<file path="config.mk">
export PLATFORM = ihp-sg13g2
export DESIGN_NAME = serial_sub
export DESIGN_NICKNAME = d
export VERILOG_FILES = /design/src/rtl/serial_sub_pkg.sv /design/src/rtl/full_sub_cell.sv /design/src/rtl/serial_sub.sv
export SDC_FILE = /design/constraint.sdc
export NUM_CORES = 1
export LEC_CHECK = 0
export ABC_AREA = 1
export BUFFER_PORTS_ARGS = -buffer_cell sg13g2_buf_2
export CAP_MARGIN = 20
export CORE_ASPECT_RATIO = 0.8
export CORE_UTILIZATION = 30
export DETAILED_ROUTE_END_ITERATION = 10
export HOLD_SLACK_MARGIN = 0.15
export RECOVER_POWER = 50
export REMOVE_ABC_BUFFERS = 1
export SETUP_SLACK_MARGIN = 0.15
export SKIP_LAST_GASP = 1
export SLEW_MARGIN = 25
export SYNTH_ARGS = -nofsm -noshare
export SYNTH_HDL_FRONTEND = slang
export SYNTH_SLANG_ARGS = --single-unit
export TNS_END_PERCENT = 10
</file>
<file path="constraint.sdc">
create_clock -name clk -period 1.5 [get_ports clk]
set_clock_uncertainty 0.2 [all_clocks]
set_input_delay 0.075 -clock clk [delete_from_list [all_inputs] [get_ports clk]]
set_output_delay 0.075 -clock clk [all_outputs]
set_load 0.01 [all_outputs]
</file>
<file path="src/rtl/serial_sub_pkg.sv">
// +--------------------------------------------------------------+
// | serial_sub_pkg: state encoding and sizing helpers for         |
// | serial_sub.                          Revision: 1.0            |
// +--------------------------------------------------------------+
`default_nettype none

package serial_sub_pkg;

  typedef enum logic [1:0] {
    IDLE = 2'd0,
    RUN  = 2'd1,
    DONE = 2'd2
  } state_t;

  function automatic int num_digits(input int width, input int digit);
    return width / digit;
  endfunction

  // A one-digit operation still needs a 1-bit counter.
  function automatic int cnt_width(input int n);
    return (n <= 1) ? 1 : $clog2(n);
  endfunction

endpackage

`default_nettype wire

</file>
<file path="src/rtl/full_sub_cell.sv">
// +--------------------------------------------------------------+
// | full_sub_cell: one-bit combinational full subtractor.         |
// |                                      Revision: 1.0            |
// +--------------------------------------------------------------+
`default_nettype none

module full_sub_cell (
  input  logic x,
  input  logic y,
  input  logic bi,
  output logic d,
  output logic bo
);

  assign d  = x ^ y ^ bi;
  assign bo = (~x & y) | (~(x ^ y) & bi);

endmodule

`default_nettype wire

</file>
<file path="src/rtl/serial_sub.sv">
// +--------------------------------------------------------------+
// | serial_sub: digit-serial a - b - bin, LSB first, with a       |
// | start/busy/done handshake. Macro SERIAL_SUB_OVF_EN adds ovf.  |
// |                                      Revision: 1.0            |
// +--------------------------------------------------------------+
`default_nettype none

module serial_sub
  import serial_sub_pkg::*;
#(
  parameter int WIDTH = 8,
  parameter int DIGIT = 1
) (
  input  logic             clk,
  input  logic             rst_n,
  input  logic             start,
  input  logic [WIDTH-1:0] a,
  input  logic [WIDTH-1:0] b,
  input  logic             bin,
  output logic             busy,
  output logic             done,
  output logic [WIDTH-1:0] diff,
  output logic             bout
`ifdef SERIAL_SUB_OVF_EN
  ,
  output logic             ovf
`endif
);

  localparam int N     = num_digits(WIDTH, DIGIT);
  localparam int CNT_W = cnt_width(N);
  localparam logic [CNT_W-1:0] LAST_CNT = CNT_W'(N - 1);

  if (WIDTH < 2) begin : g_width_check
    $error("serial_sub: WIDTH must be at least 2");
  end
  if (DIGIT < 1 || (WIDTH % DIGIT) != 0) begin : g_digit_check
    $error("serial_sub: DIGIT must divide WIDTH");
  end

  state_t state, state_next;

  logic [WIDTH-1:0] a_r, b_r, res_r, res_full;
  logic             borrow_r;
  logic [CNT_W-1:0] cnt;
  logic [DIGIT-1:0] a_slice, b_slice, d_slice;
  logic [DIGIT:0]   chain;
  logic             accept, last;
  int               base;

  assign accept = start && (state != RUN);
  assign last   = (cnt == LAST_CNT);

  always_ff @(posedge clk or negedge rst_n) begin
    if (!rst_n) begin
      state <= IDLE;
    end else begin
      state <= state_next;
    end
  end

  always_comb begin
    state_next = state;
    busy       = 1'b0;
    done       = 1'b0;
    case (state)
      IDLE: begin
        if (start) state_next = RUN;
      end
      RUN: begin
        busy = 1'b1;
        if (last) state_next = DONE;
      end
      DONE: begin
        done       = 1'b1;
        state_next = start ? RUN : IDLE;
      end
      default: state_next = IDLE;
    endcase
  end

  // Current digit of the operands, and the result with this digit merged in.
  always_comb begin
    base     = int'(cnt) * DIGIT;
    a_slice  = a_r[base +: DIGIT];
    b_slice  = b_r[base +: DIGIT];
    res_full = res_r;
    res_full[base +: DIGIT] = d_slice;
  end

  assign chain[0] = borrow_r;

  for (genvar i = 0; i < DIGIT; i++) begin : g_cell
    full_sub_cell u_cell (
      .x  (a_slice[i]),
      .y  (b_slice[i]),
      .bi (chain[i]),
      .d  (d_slice[i]),
      .bo (chain[i+1])
    );
  end

  always_ff @(posedge clk or negedge rst_n) begin
    if (!rst_n) begin
      a_r      <= '0;
      b_r      <= '0;
      res_r    <= '0;
      borrow_r <= 1'b0;
      cnt      <= '0;
      diff     <= '0;
      bout     <= 1'b0;
`ifdef SERIAL_SUB_OVF_EN
      ovf      <= 1'b0;
`endif
    end else if (accept) begin
      a_r      <= a;
      b_r      <= b;
      borrow_r <= bin;
      cnt      <= '0;
    end else if (state == RUN) begin
      res_r    <= res_full;
      borrow_r <= chain[DIGIT];
      cnt      <= cnt + 1'b1;
      // Outputs change only on the edge that enters DONE.
      if (last) begin
        diff <= res_full;
        bout <= chain[DIGIT];
`ifdef SERIAL_SUB_OVF_EN
        ovf  <= (a_r[WIDTH-1] != b_r[WIDTH-1]) && (res_full[WIDTH-1] != a_r[WIDTH-1]);
`endif
      end
    end
  end

endmodule

`default_nettype wire

</file>
# Yosys cells after proc, flatten, opt, wreduce, memory -nomap -nowiden
# Cells that the tools add are included.
[word_totals] ff_bits=39 in_bits=20 output_inout_bits=11
[op_classes] n_addsub=1 n_lt_le_gt_ge=2 eq_ne=6 n_shift=2 mux=13 n_bitwise=8 n_reduce_logical=7
[ops] cell="$shiftx A8 B4 Y1" count=2
[ops] cell="$bwmux W8" count=1
[ops] cell="$mux W1" count=6
[ops] cell="$mux W3" count=2
[ops] cell="$pmux W2 S3" count=1
[ops] cell="$lt A3 B4 Y1 const B" count=1
[ops] cell="$mux W2" count=2
[ops] cell="$ne A2 B2 Y1 const B" count=2
[ops] cell="$reduce_and A2 Y1" count=2
[ops] cell="$add A3 B1 Y3 const B" count=1
[ops] cell="$demux W1 S3" count=1
[ops] cell="$eq A3 B3 Y1 const B" count=1
[ops] cell="$ge A3 B1 Y1 const B" count=1
[ops] cell="$not A1 Y1" count=3
[ops] cell="$reduce_and A3 Y1" count=1
[ops] cell="$and A1 B1 Y1" count=2
[ops] cell="$eq A2 B1 Y1 const B" count=1
[ops] cell="$eq A2 B2 Y1 const B" count=1
[ops] cell="$logic_and A1 B1 Y1" count=2
[ops] cell="$logic_not A2 Y1" count=1
[ops] cell="$ne A2 B1 Y1 const B" count=1
[ops] cell="$reduce_bool A2 Y1" count=1
[ops] cell="$xor A1 B1 Y1" count=2
[ops] cell="$or A1 B1 Y1" count=1

# Longest topological paths before layout
# Gate-level depths: netlist of the first run.
[depth] ltp_word=7 ltp_mapped=14 mapped_depth_nobuf=13

# Cells and area by module
# Synthesis of the first run repeated with hierarchy kept, for this count alone.
[unflattened] hier_cells=207 hier_area_um2=3441.9
[modules_own_cells] module="serial_sub" n_inst=1 cells_per_inst=196 area_per_inst_um2=3353.0 seq_area_each_um2=1861.6
[modules_own_cells] module="full_sub_cell" n_inst=1 cells_per_inst=11 area_per_inst_um2=88.9 seq_area_each_um2=0.0

# Worst setup path after synthesis of the first run
# Ideal clock, no wire load.
[synth_path] kind="register to register" start="register cnt[0]" end="register res_r[2]" setup_time_ns=0.117 arrival_time_ns=1.029 slack_ns=0.154 stages_incl_launch_ff=12 n_path_buf=2 period_less_slack_ns=1.346 cell_sequence="dfrbpq_1 buf_8 nand2_1 nand3_1 nor2b_2 nand2_2 nand2_2 nand3_1 buf_8 nand3_1 nand3_1 nand2_1"
[synth_via] elab_chain_len=5 elab_cells_between_ends=10 classes_between="2 x order compare; 2 x shift; 3 x mux; 2 x bitwise; 1 x reduce/logical"
[synth_rtl] element="from (decl)" line_no="serial_sub.sv:45" text="logic [CNT_W-1:0] cnt;"
[synth_rtl] element="from (signal assigned)" line_no="serial_sub.sv:123" text="cnt <= cnt + 1'b1;"
[synth_rtl] element="$lt A3 B4 Y1 (not written as such) / $ge A3 B1 Y1 (equally long branches)" line_no="serial_sub.sv:88" text="res_full[base +: DIGIT] = d_slice;"
[synth_rtl] element="$logic_and A1 B1 Y1 (not written as such)" line_no="serial_sub.sv:88"
[synth_rtl] element="$mux W1 (not written as such)" line_no="serial_sub.sv:88"
[synth_rtl] element="$demux W1 S3" line_no="serial_sub.sv:88"
[synth_rtl] element="$bwmux W8 (*)" line_no="serial_sub.sv:88"
[synth_rtl] element="to (signal assigned)" line_no="serial_sub.sv:121" text="res_r <= res_full;"
[synth_rtl] element="to (decl)" line_no="serial_sub.sv:43" text="logic [WIDTH-1:0] a_r, b_r, res_r, res_full;"
# Every way passes the cells marked *; elsewhere a longest branch is shown, timed or not.
# A chain may end at the register's enable or synchronous reset.

# Worst setup path in the final report of the first run
[layout_path] start="register cnt[0]" end="register diff[4]"
[layout_via] elab_chain_len=5 elab_cells_between_ends=12 classes_between="2 x order compare; 1 x eq/ne; 2 x shift; 3 x mux; 2 x bitwise; 2 x reduce/logical"
[layout_rtl] element="$lt A3 B4 Y1 (not written as such) / $ge A3 B1 Y1 (equally long branches)" line_no="serial_sub.sv:88"
[layout_rtl] element="$logic_and A1 B1 Y1 (not written as such)" line_no="serial_sub.sv:88"
[layout_rtl] element="$mux W1 (not written as such)" line_no="serial_sub.sv:88"
[layout_rtl] element="$demux W1 S3" line_no="serial_sub.sv:88"
[layout_rtl] element="$bwmux W8" line_no="serial_sub.sv:88"
[layout_rtl] element="to (signal assigned)" line_no="serial_sub.sv:126" text="diff <= res_full;"
[layout_rtl] element="to (decl)" line_no="serial_sub.sv:22" text="output logic [WIDTH-1:0] diff,"
# Parallel ways exist; a longest one is shown, timed or not.

==> impl_metrics.ini, run 1 <==
[clock_tree]
cts_tree = done
cts-htree-levels = 3
cts_max_path_buffers = 2
ctsRootBufferMaster = buf_4
clk_latency_ns = 0.23
cts.clk_slew.worst_paths_ns = 0.04
cts-buffers-inserted = 9
cts.sinks = 38

[floorplanning]
tapCellCount = 0
die_w_um = 157
die_area_um2 = 20900
core_um2 = 11500
io_pins = 31
start_util = 0.311
rows = 25
die-height_um = 133

[yosys]
seq_area_frac_synth = 0.519
synth_area_um2 = 3590
yosys_warnings = 1
synthDistinctLibCells = 23
syn_avg_cell_area_um2 = 16.0
synth_seq_cells = 38
synth_top_area_cell = dfrbpq_1
synth_top_area_share = 0.519
syn-instance-count = 224
synth.area.top_cells = dfrbpq_1 (52%), nand2_1 (12%), nand3_1 (7.8%)

[place]
routabilityCongestion = 0.471
port_buffers = 30
place.detailed.hpwl_um = 5060

[finish]
fin_nets = 383
antennaDiodeCount = 0
drive_above_1_share = 0.179
fillerInstances = 728
final_common_cell = buf_1
final_cell_mix = buf_1 (59), nand2_1 (53), dlygate4sd3_1 (51), dfrbpq_1 (35), nand3_1 (31)
area_delta_synth_final_pct = 44.4

[critical_path]
critical-path-max-stage-delay_ns = 0.24
cp.required_ns = 1.42
start_kind = register
crit_type = reg -> reg
critPathMostFrequentCell = nand3_1
r2r_slack_ns = 0.01
crit_arrival_ns = 1.41
crit_family = simple AND/OR/NAND/NOR gates
path_buf_inv = 4
cp_slowest_cell = dfrbpq_2
cp_max_fo = 8
r2r_start = cnt[0]
path_cells = buf_1 > buf_1 > nand3_1 > nand2_2 > inv_2 > nand2_2 > nor2_2 > nand2_2 > nand3_1 > buf_4 > nand3_1 > nand3_1 > nand2_1
r2r-end = diff[4]
r2r_cells = 13
end_kind = register

[drt]
avgRoutedWirePerCell_um = 20.6
finalWirelength_um = 7490
drc_errors = 0
drt-pass1-iter-count = 4
vias = 1888
drt-vias-per-instance = 5.20
drt_iter0_markers = 81
ant_nets = 0

[min_path]
hold_path.class = reg -> reg
min_to = b_r[6]
hp-start = b_r[6]
whs_path_depth = 1

[outcome]
status = complete, no violations

[timing]
setup_viol = 0
fmax_mhz = 672
drv_fanout = 0
fin_crit_ns = 1.49
grt_setup_unrepaired = true
slew-limit-headroom = 0.813
worst_slew_pin_slew_ns = 0.468
drv_slew = 0
finalSetupTns_ns = 0
finalHoldViolCount = 0
whs_ns = 0.143
period_share = 0.992

[power]
power_switching_mw = 1.43
seqPwrFrac = 0.446
power_frac_comb = 0.460
p_leak_nw = 428
ir_drop_mv = 11.6
p_sw_frac = 0.287
power.internal_mw = 3.54
p_clk_frac = 0.093
powerDensity_nw_per_um2 = 959

[run]
cap_violations = 0

[global_routing]
globalRouteTotalUtil = 0.0523
grt_pass1_wl_um = 12300
grt_max_degree = 9
grt_overflow = 0
grt_pass1_vias = 1997
antenna_found_initial = 0
worst register-to-register path, stage delays in order (launching register included):
cell	delay [ns]
dfrbpq_2	0.24
buf_1	0.09
buf_1	0.06
nand3_1	0.05
nand2_2	0.07
inv_2	0.04
nand2_2	0.06
nor2_2	0.08
nand2_2	0.07
nand3_1	0.05
buf_4	0.11
nand3_1	0.12
nand3_1	0.07
nand2_1	0.06
layer usage:
layer / routed length (um) / vias to the layer above / track usage
Metal1: - / 1034 / -
Metal2: 4010 / 834 / 0.124
Metal3: 3370 / 20 / 0.0881
Metal4: 106 / 0 / 0.000645
Metal5: 0 / - / 0
synth_stat cells:
master	count
nand4_1	1
buf_2	2
nor2b_1	1
nor2_2	6
a21oi_1	4
a22oi_1	2
nor2b_2	1
buf_8	2
nand2b_1	6
nand2_1	60
nor3_2	2
o21ai_1	9
buf_16	1
inv_8	1
nand3_1	31
buf_1	2
mux2_1	13
inv_1	19
or2_1	3
dfrbpq_1	38
inv_4	1
nor2_1	12
nand2_2	7
power by group through the flow:
| stage | Combinational (mW) | Sequential (mW) | Clock, mW |
|---|---|---|---|
| final | 2.29 | 2.22 | 0.464 |
| after detailed placement | 1.54 | 2.26 | 0 |
| after global routing | 2.53 | 2.26 | 0.527 |
| after global placement | 1.50 | 2.26 | 0 |
| after floorplan | 0.972 | 2.25 | 0 |
| after CTS | 2.23 | 2.21 | 0.474 |
worst max-delay path by stage:
| stage | start | to | slack, ns | depth (start not counted) |
|---|---|---|---|---|
| after floorplan | state[1] | a_r[1] | -0.13 | 5 |
| after global placement | cnt[2] | diff[4] | -0.12 | 12 |
| after detailed placement | cnt[2] | diff[4] | -0.18 | 9 |
| after CTS | cnt[1] | diff[2] | 0.04 | 12 |
| after global routing | cnt[1] | diff[7] | -0.09 | 14 |
| final | cnt[0] | diff[4] | 0.01 | 13 |
what timing repair did:
| action | 4_1_cts | 5_1_grt |
|---|---|---|
| setup endpoints to repair | 16 | 31 |
| setup buffers | 10 | 9 |
| pin swaps | 7 | 16 |
| endpoints found under the hold margin | 51 | 0 |
| resized for setup | 7 | 9 |
| hold buffers | 51 | 0 |
state kept, by name, summed over array words and instances (netlist names):
signal / count
bout: 1
diff: 8
b_r: 8
state: 2
res_r: 7
a_r: 8
borrow_r: 1
cnt: 3
cells by family (layout without fill, tap and decap cells):
group	Yosys count	after routing	share of synthesized area
compound gates	15	15	0.0389
buf+inv	28	167	0.0718
flops	38	38	0.519
mux	13	13	0.0658
simple gates	130	130	0.305
layout make-up:
| cell class | count | area, um2 | area share |
|---|---|---|---|
| Sequential cell | 38 | 1870 | 0.360 |
| Clock inverter | 2 | 10.9 | 0.00210 |
| Timing Repair Buffer | 135 | 1540 | 0.297 |
| Multi-Input combinational cell | 158 | 1500 | 0.290 |
| Clock buffer | 9 | 131 | 0.0252 |
| Inverter | 21 | 134 | 0.0259 |
stage by stage:
step	instance area, um2	std cells	setup WS (ns)	utilization	power [mW]
2_1_floorplan	3460	217	-0.132	-	3.22
3_3_place_gp	4010	282	-0.123	0.348	3.76
3_5_place_dp	4010	282	-0.185	0.348	3.80
4_1_cts	5110	354	0.0405	0.443	4.91
5_1_grt	5180	363	-0.0939	0.450	5.32
6_report	5180	363	0.0120	0.450	4.97
No activity file was read; power rests on OpenSTA's default activity.
==> run 2, diff against run 1 <==
--- a/config.mk
+++ b/config.mk
@@ -6,9 +6,11 @@
 export NUM_CORES = 1
 export LEC_CHECK = 0
 export ABC_AREA = 1
+export ABC_CLOCK_PERIOD_IN_PS = 1500
 export BUFFER_PORTS_ARGS = -buffer_cell sg13g2_buf_2
 export CAP_MARGIN = 20
 export CORE_ASPECT_RATIO = 0.8
+export CORE_MARGIN = 20
 export CORE_UTILIZATION = 30
 export DETAILED_ROUTE_END_ITERATION = 10
 export HOLD_SLACK_MARGIN = 0.15
==> run 2 against run 1 <==
Net effect:
- largest cell class unchanged
- the run now ends with negative setup slack unresolved
- cell count is 1.1% higher
- maximum frequency is 4.9% lower
- critical path depth is 1 higher
- critical path type unchanged
- total power hardly changed
- count of clock-buffer cells in the layout stayed put
==> impl_metrics.ini, run 2 (same netlist as run 1, synthesis figures left out) <==
[power]
p_leak_nw = 431
ir_drop_mv = 12.2
powerDensity_nw_per_um2 = 961

[finish]
final_cell_mix = buf_1 (63), nand2_1 (58), dlygate4sd3_1 (51), dfrbpq_1 (35), nand3_1 (31)
drive_above_1_share = 0.158
antennaDiodeCount = 0
largestRegisters = a_r x8, b_r x8, diff x8
fin_nets = 387
fin_area_um2 = 5170
area_delta_synth_final_pct = 44.0
finalNonFillerCells = 367
final_common_cell = buf_1

[floorplanning]
rows = 25
start_util = 0.311
die_area_um2 = 22400
io_pins = 31
die-height_um = 138
die_w_um = 162
tapCellCount = 0
core_um2 = 11500

[global_routing]
antenna_found_initial = 0
grt_max_degree = 9
grt_pass1_vias = 2122
globalRouteTotalUtil = 0.0486
grt_overflow = 0
grt_pass1_wl_um = 12600

[place]
routabilityCongestion = 0.484
dpl.cell_count = 274
place.detailed.hpwl_um = 5120
port_buffers = 30
placed_area_um2 = 3940

[critical_path]
crit_type = reg -> reg
end_kind = register
cp.required_ns = 1.40
crit_arrival_ns = 1.46
cp_max_fo = 8
start_kind = register
r2r_slack_ns = -0.06

[drt]
drt-pass1-iter-count = 4
finalWirelength_um = 7640
drt-vias-per-instance = 5.40
drt_iter0_markers = 75
vias = 1983
ant_nets = 0
avgRoutedWirePerCell_um = 20.8
drc_errors = 0

[clock_tree]
cts_tree = done
cts-htree-levels = 3
ctsRootBufferMaster = buf_4
clk_latency_ns = 0.23
cts_max_path_buffers = 2
cts.sinks = 38
cts.clk_slew.worst_paths_ns = 0.04
cts-buffers-inserted = 9

[timing]
period_share = 1.04
slew-limit-headroom = 0.904
setup_viol = 15
grt_setup_unrepaired = true
drv_slew = 0
finalHoldViolCount = 0
fin_crit_ns = 1.56
timing.final.ws_setup_ns = -0.0644
drv_fanout = 0
fmax_mhz = 639
worst_slew_pin_slew_ns = 0.242

[run]
cap_violations = 0

[min_path]
hold_path.class = reg -> reg

[outcome]
violations = negative setup slack
status = finished, violations left
run 2: cell types whose count changed in the layout (fill, tap and decap cells not counted), sizes merged:
cell,change
buf,+4
run 2: cell type report:
cell class / count / area, um2
fillers: 711 / 6360
repair buffers: 139 / 1550
inverters: 21 / 132
clock inverters: 2 / 10.9
multi-input cells: 158 / 1480
flip-flops and latches: 38 / 1870
clock buffers: 9 / 131
run 2: where the power goes:
part / switching, mW / internal [mW]
Clock: 0.231 / 0.224
Combinational: 1.03 / 1.26
Sequential: 0.182 / 2.05
Total: 1.44 / 3.53
run 2: repair_timing:
item / in CTS / in global routing
endpoints found under the setup margin: 16 / 17
setup buffers: 28 / 3
hold endpoints to repair: 59 / 0
gates resized for setup: 9 / 0
pin swaps: 11 / 2
hold buffers: 51 / 0
run 2: final timing paths:
path / from / endpoint / depth (start not counted)
max in group asynchronous: rst_n / a_r[3] / 4
hold / removal: a_r[0] / a_r[0] / 2
setup reg to reg: cnt[0] / cnt[1] / 14
hold reg to reg: a_r[0] / a_r[0] / 2
setup / recovery: cnt[0] / cnt[1] / 14
min in group asynchronous: rst_n / res_r[3] / 2
run 2: metrics by stage:
stage / power (mW) / utilization / setup slack, ns / hold WS [ns] / setup TNS [ns]
finish: 4.97 / 0.448 / -0.0644 / 0.143 / -0.464
CTS: 4.95 / 0.448 / 0.0414 / 0.152 / 0
detailed placement: 3.73 / 0.342 / -0.150 / 0.0464 / -1.63
floorplan: 3.22 / - / -0.132 / -0.0280 / -2.00
global route: 5.30 / 0.448 / -0.151 / 0.179 / -2.13
global placement: 3.70 / 0.342 / -0.128 / 0.0450 / -1.43
run 2: routing by layer:
metal   routed length (um)  global-route usage
Metal2                3940               0.122
Metal3                3350              0.0768
Metal4                 337            0.000606
Metal5                  20                   0
run 2: critical path, cell delays in order, from the launching register on:
cell and delay, ns:
dfrbpq_2 0.24, nor2_2 0.13, buf_1 0.10, buf_1 0.06, buf_1 0.06, buf_1 0.07
buf_1 0.07, buf_1 0.06, buf_1 0.07, buf_1 0.07, buf_1 0.07, buf_1 0.07
buf_1 0.07, o21ai_1 0.06, o21ai_1 0.04
==> run 3, diff against run 2 <==
--- a/config.mk
+++ b/config.mk
@@ -6,7 +6,6 @@
 export NUM_CORES = 1
 export LEC_CHECK = 0
 export ABC_AREA = 1
-export ABC_CLOCK_PERIOD_IN_PS = 1500
 export BUFFER_PORTS_ARGS = -buffer_cell sg13g2_buf_2
 export CAP_MARGIN = 20
 export CORE_ASPECT_RATIO = 0.8
@@ -17,7 +16,6 @@
 export RECOVER_POWER = 50
 export REMOVE_ABC_BUFFERS = 1
 export SETUP_SLACK_MARGIN = 0.15
-export SKIP_LAST_GASP = 1
 export SLEW_MARGIN = 25
 export SYNTH_ARGS = -nofsm -noshare
 export SYNTH_HDL_FRONTEND = slang
==> run 3 against run 2 <==
Net effect:
- largest power group unchanged
- critical endpoint unchanged
- die area stayed put
- wire length up 0.12%
- critical path type unchanged
- utilization grew 0.22 points
- largest cell class unchanged
- the flow still finishes with violations (negative setup slack)
==> impl_metrics.ini, run 3 (same netlist as run 1, synthesis figures left out) <==
[clock_tree]
ctsRootBufferMaster = buf_4
cts-htree-levels = 3
cts_tree = done
cts.sinks = 38
cts_max_path_buffers = 2
clk_latency_ns = 0.23
cts.clk_slew.worst_paths_ns = 0.04
cts-buffers-inserted = 9

[place]
place.detailed.hpwl_um = 5120
port_buffers = 30
dpl.cell_count = 274
routabilityCongestion = 0.484

[timing]
setup_viol = 14
timing.final.ws_setup_ns = -0.0702
fin_crit_ns = 1.57
drv_fanout = 0
grt_setup_unrepaired = true
drv_slew = 0
worst_slew_pin_slew_ns = 0.241
finalHoldViolCount = 0
whs_ns = 0.146
fmax_mhz = 637
period_share = 1.05
slew-limit-headroom = 0.904
finalSetupTns_ns = -0.276

[critical_path]
r2r_slack_ns = -0.07
r2r_start = cnt[0]
r2r-end = cnt[1]
crit_arrival_ns = 1.47
end_kind = register
cp.required_ns = 1.40
crit_type = reg -> reg
critical-path-max-stage-delay_ns = 0.24
critPathMostFrequentCell = buf_1
path_cells = nor2_2 > buf_1 > buf_1 > buf_1 > buf_1 > buf_1 > buf_1 > buf_1 > buf_1 > buf_1 > buf_1 > buf_1 > o21ai_1 > o21ai_1
start_kind = register
r2r_cells = 14
cp_slowest_cell = dfrbpq_2
cp_max_fo = 8

[global_routing]
antenna_found_initial = 0
grt_pass1_vias = 2122
grt_overflow = 0
grt_max_degree = 9
grt_pass1_wl_um = 12600
globalRouteTotalUtil = 0.0486

[finish]
finalNonFillerCells = 367
fin_nets = 387
final_common_cell = buf_1
fin_util = 0.451
largestRegisters = a_r x8, b_r x8, diff x8
final_cell_mix = buf_1 (60), nand2_1 (55), dlygate4sd3_1 (51), dfrbpq_1 (35), nand3_1 (31)
fillerInstances = 712
antennaDiodeCount = 0
area_delta_synth_final_pct = 44.7
drive_above_1_share = 0.180

[drt]
drc_errors = 0
vias = 1969
finalWirelength_um = 7650
drt-vias-per-instance = 5.37
ant_nets = 0
avgRoutedWirePerCell_um = 20.8
drt_iter0_markers = 76
drt-pass1-iter-count = 4

[outcome]
status = finished, violations left
violations = negative setup slack

[floorplanning]
tapCellCount = 0
die-height_um = 138
core_um2 = 11500
die_w_um = 162
die_area_um2 = 22400
io_pins = 31
start_util = 0.311
rows = 25

[power]
powerDensity_nw_per_um2 = 965
p_total_mw = 5.01
p_leak_nw = 430
ir_drop_mv = 13.2

[min_path]
min_to = a_r[0]
hp-start = a_r[0]
hold_path.class = reg -> reg
whs_path_depth = 2

[run]
cap_violations = 0
==> run 3: cell type report <==
class,count,area (um2),area share
timing repair buffer,139,1550,0.299
multi-input combinational,158,1500,0.289
sequential,38,1870,0.360
clock inverter,2,10.9,0.00210
clock buffer,9,131,0.0252
inverter,21,132,0.0255
==> run 3: worst max-delay path by stage <==
stage	slack, ns	start	to	cells past startpoint
2_1_floorplan	-0.13	state[1]	a_r[1]	5
3_3_place_gp	-0.13	cnt[2]	diff[0]	12
3_5_place_dp	-0.15	cnt[2]	res_r[1]	12
4_1_cts	0.04	cnt[1]	res_r[1]	12
5_1_grt	-0.15	cnt[0]	cnt[1]	14
6_report	-0.07	cnt[0]	cnt[1]	14
==> run 3: per-stage QoR <==
step                      cell area (um2)  setup slack (ns)
final                                5190           -0.0702
after global routing                 5190            -0.148
after CTS                            5170            0.0414
after detailed placement             3940            -0.150
after global placement               3940            -0.128
after floorplan                      3460            -0.132
==> run 3: layer usage <==
metal / vias up / routed length [um] / GRT usage
Metal1: 1042 / - / -
Metal2: 867 / 3920 / 0.122
Metal3: 60 / 3350 / 0.0768
Metal4: 0 / 378 / 0.000606
Metal5: - / 0 / 0
==> run 3: critical path, delay by kind of cell (launching register included) <==
family                 cells  cell delay, ns
and+or+nand+nor            1            0.13
AOI/OAI and AO/OA          2            0.10
buffers and inverters     11            0.77
DFF                        1            0.24
==> run 3: repair_timing <==
action	CTS	global route
pin swaps	11	3
endpoints found under the setup margin	16	17
setup buffers	28	3
gates cloned	0	0
endpoints found under the hold margin	59	0
hold buffers	51	0
resized for setup	9	8
==> run 3: power breakdown <==
part | switching (mW) | internal (mW) | total [mW]
clock | 0.231 | 0.224 | 0.455
combinational | 1.05 | 1.27 | 2.32
sequential | 0.186 | 2.05 | 2.23
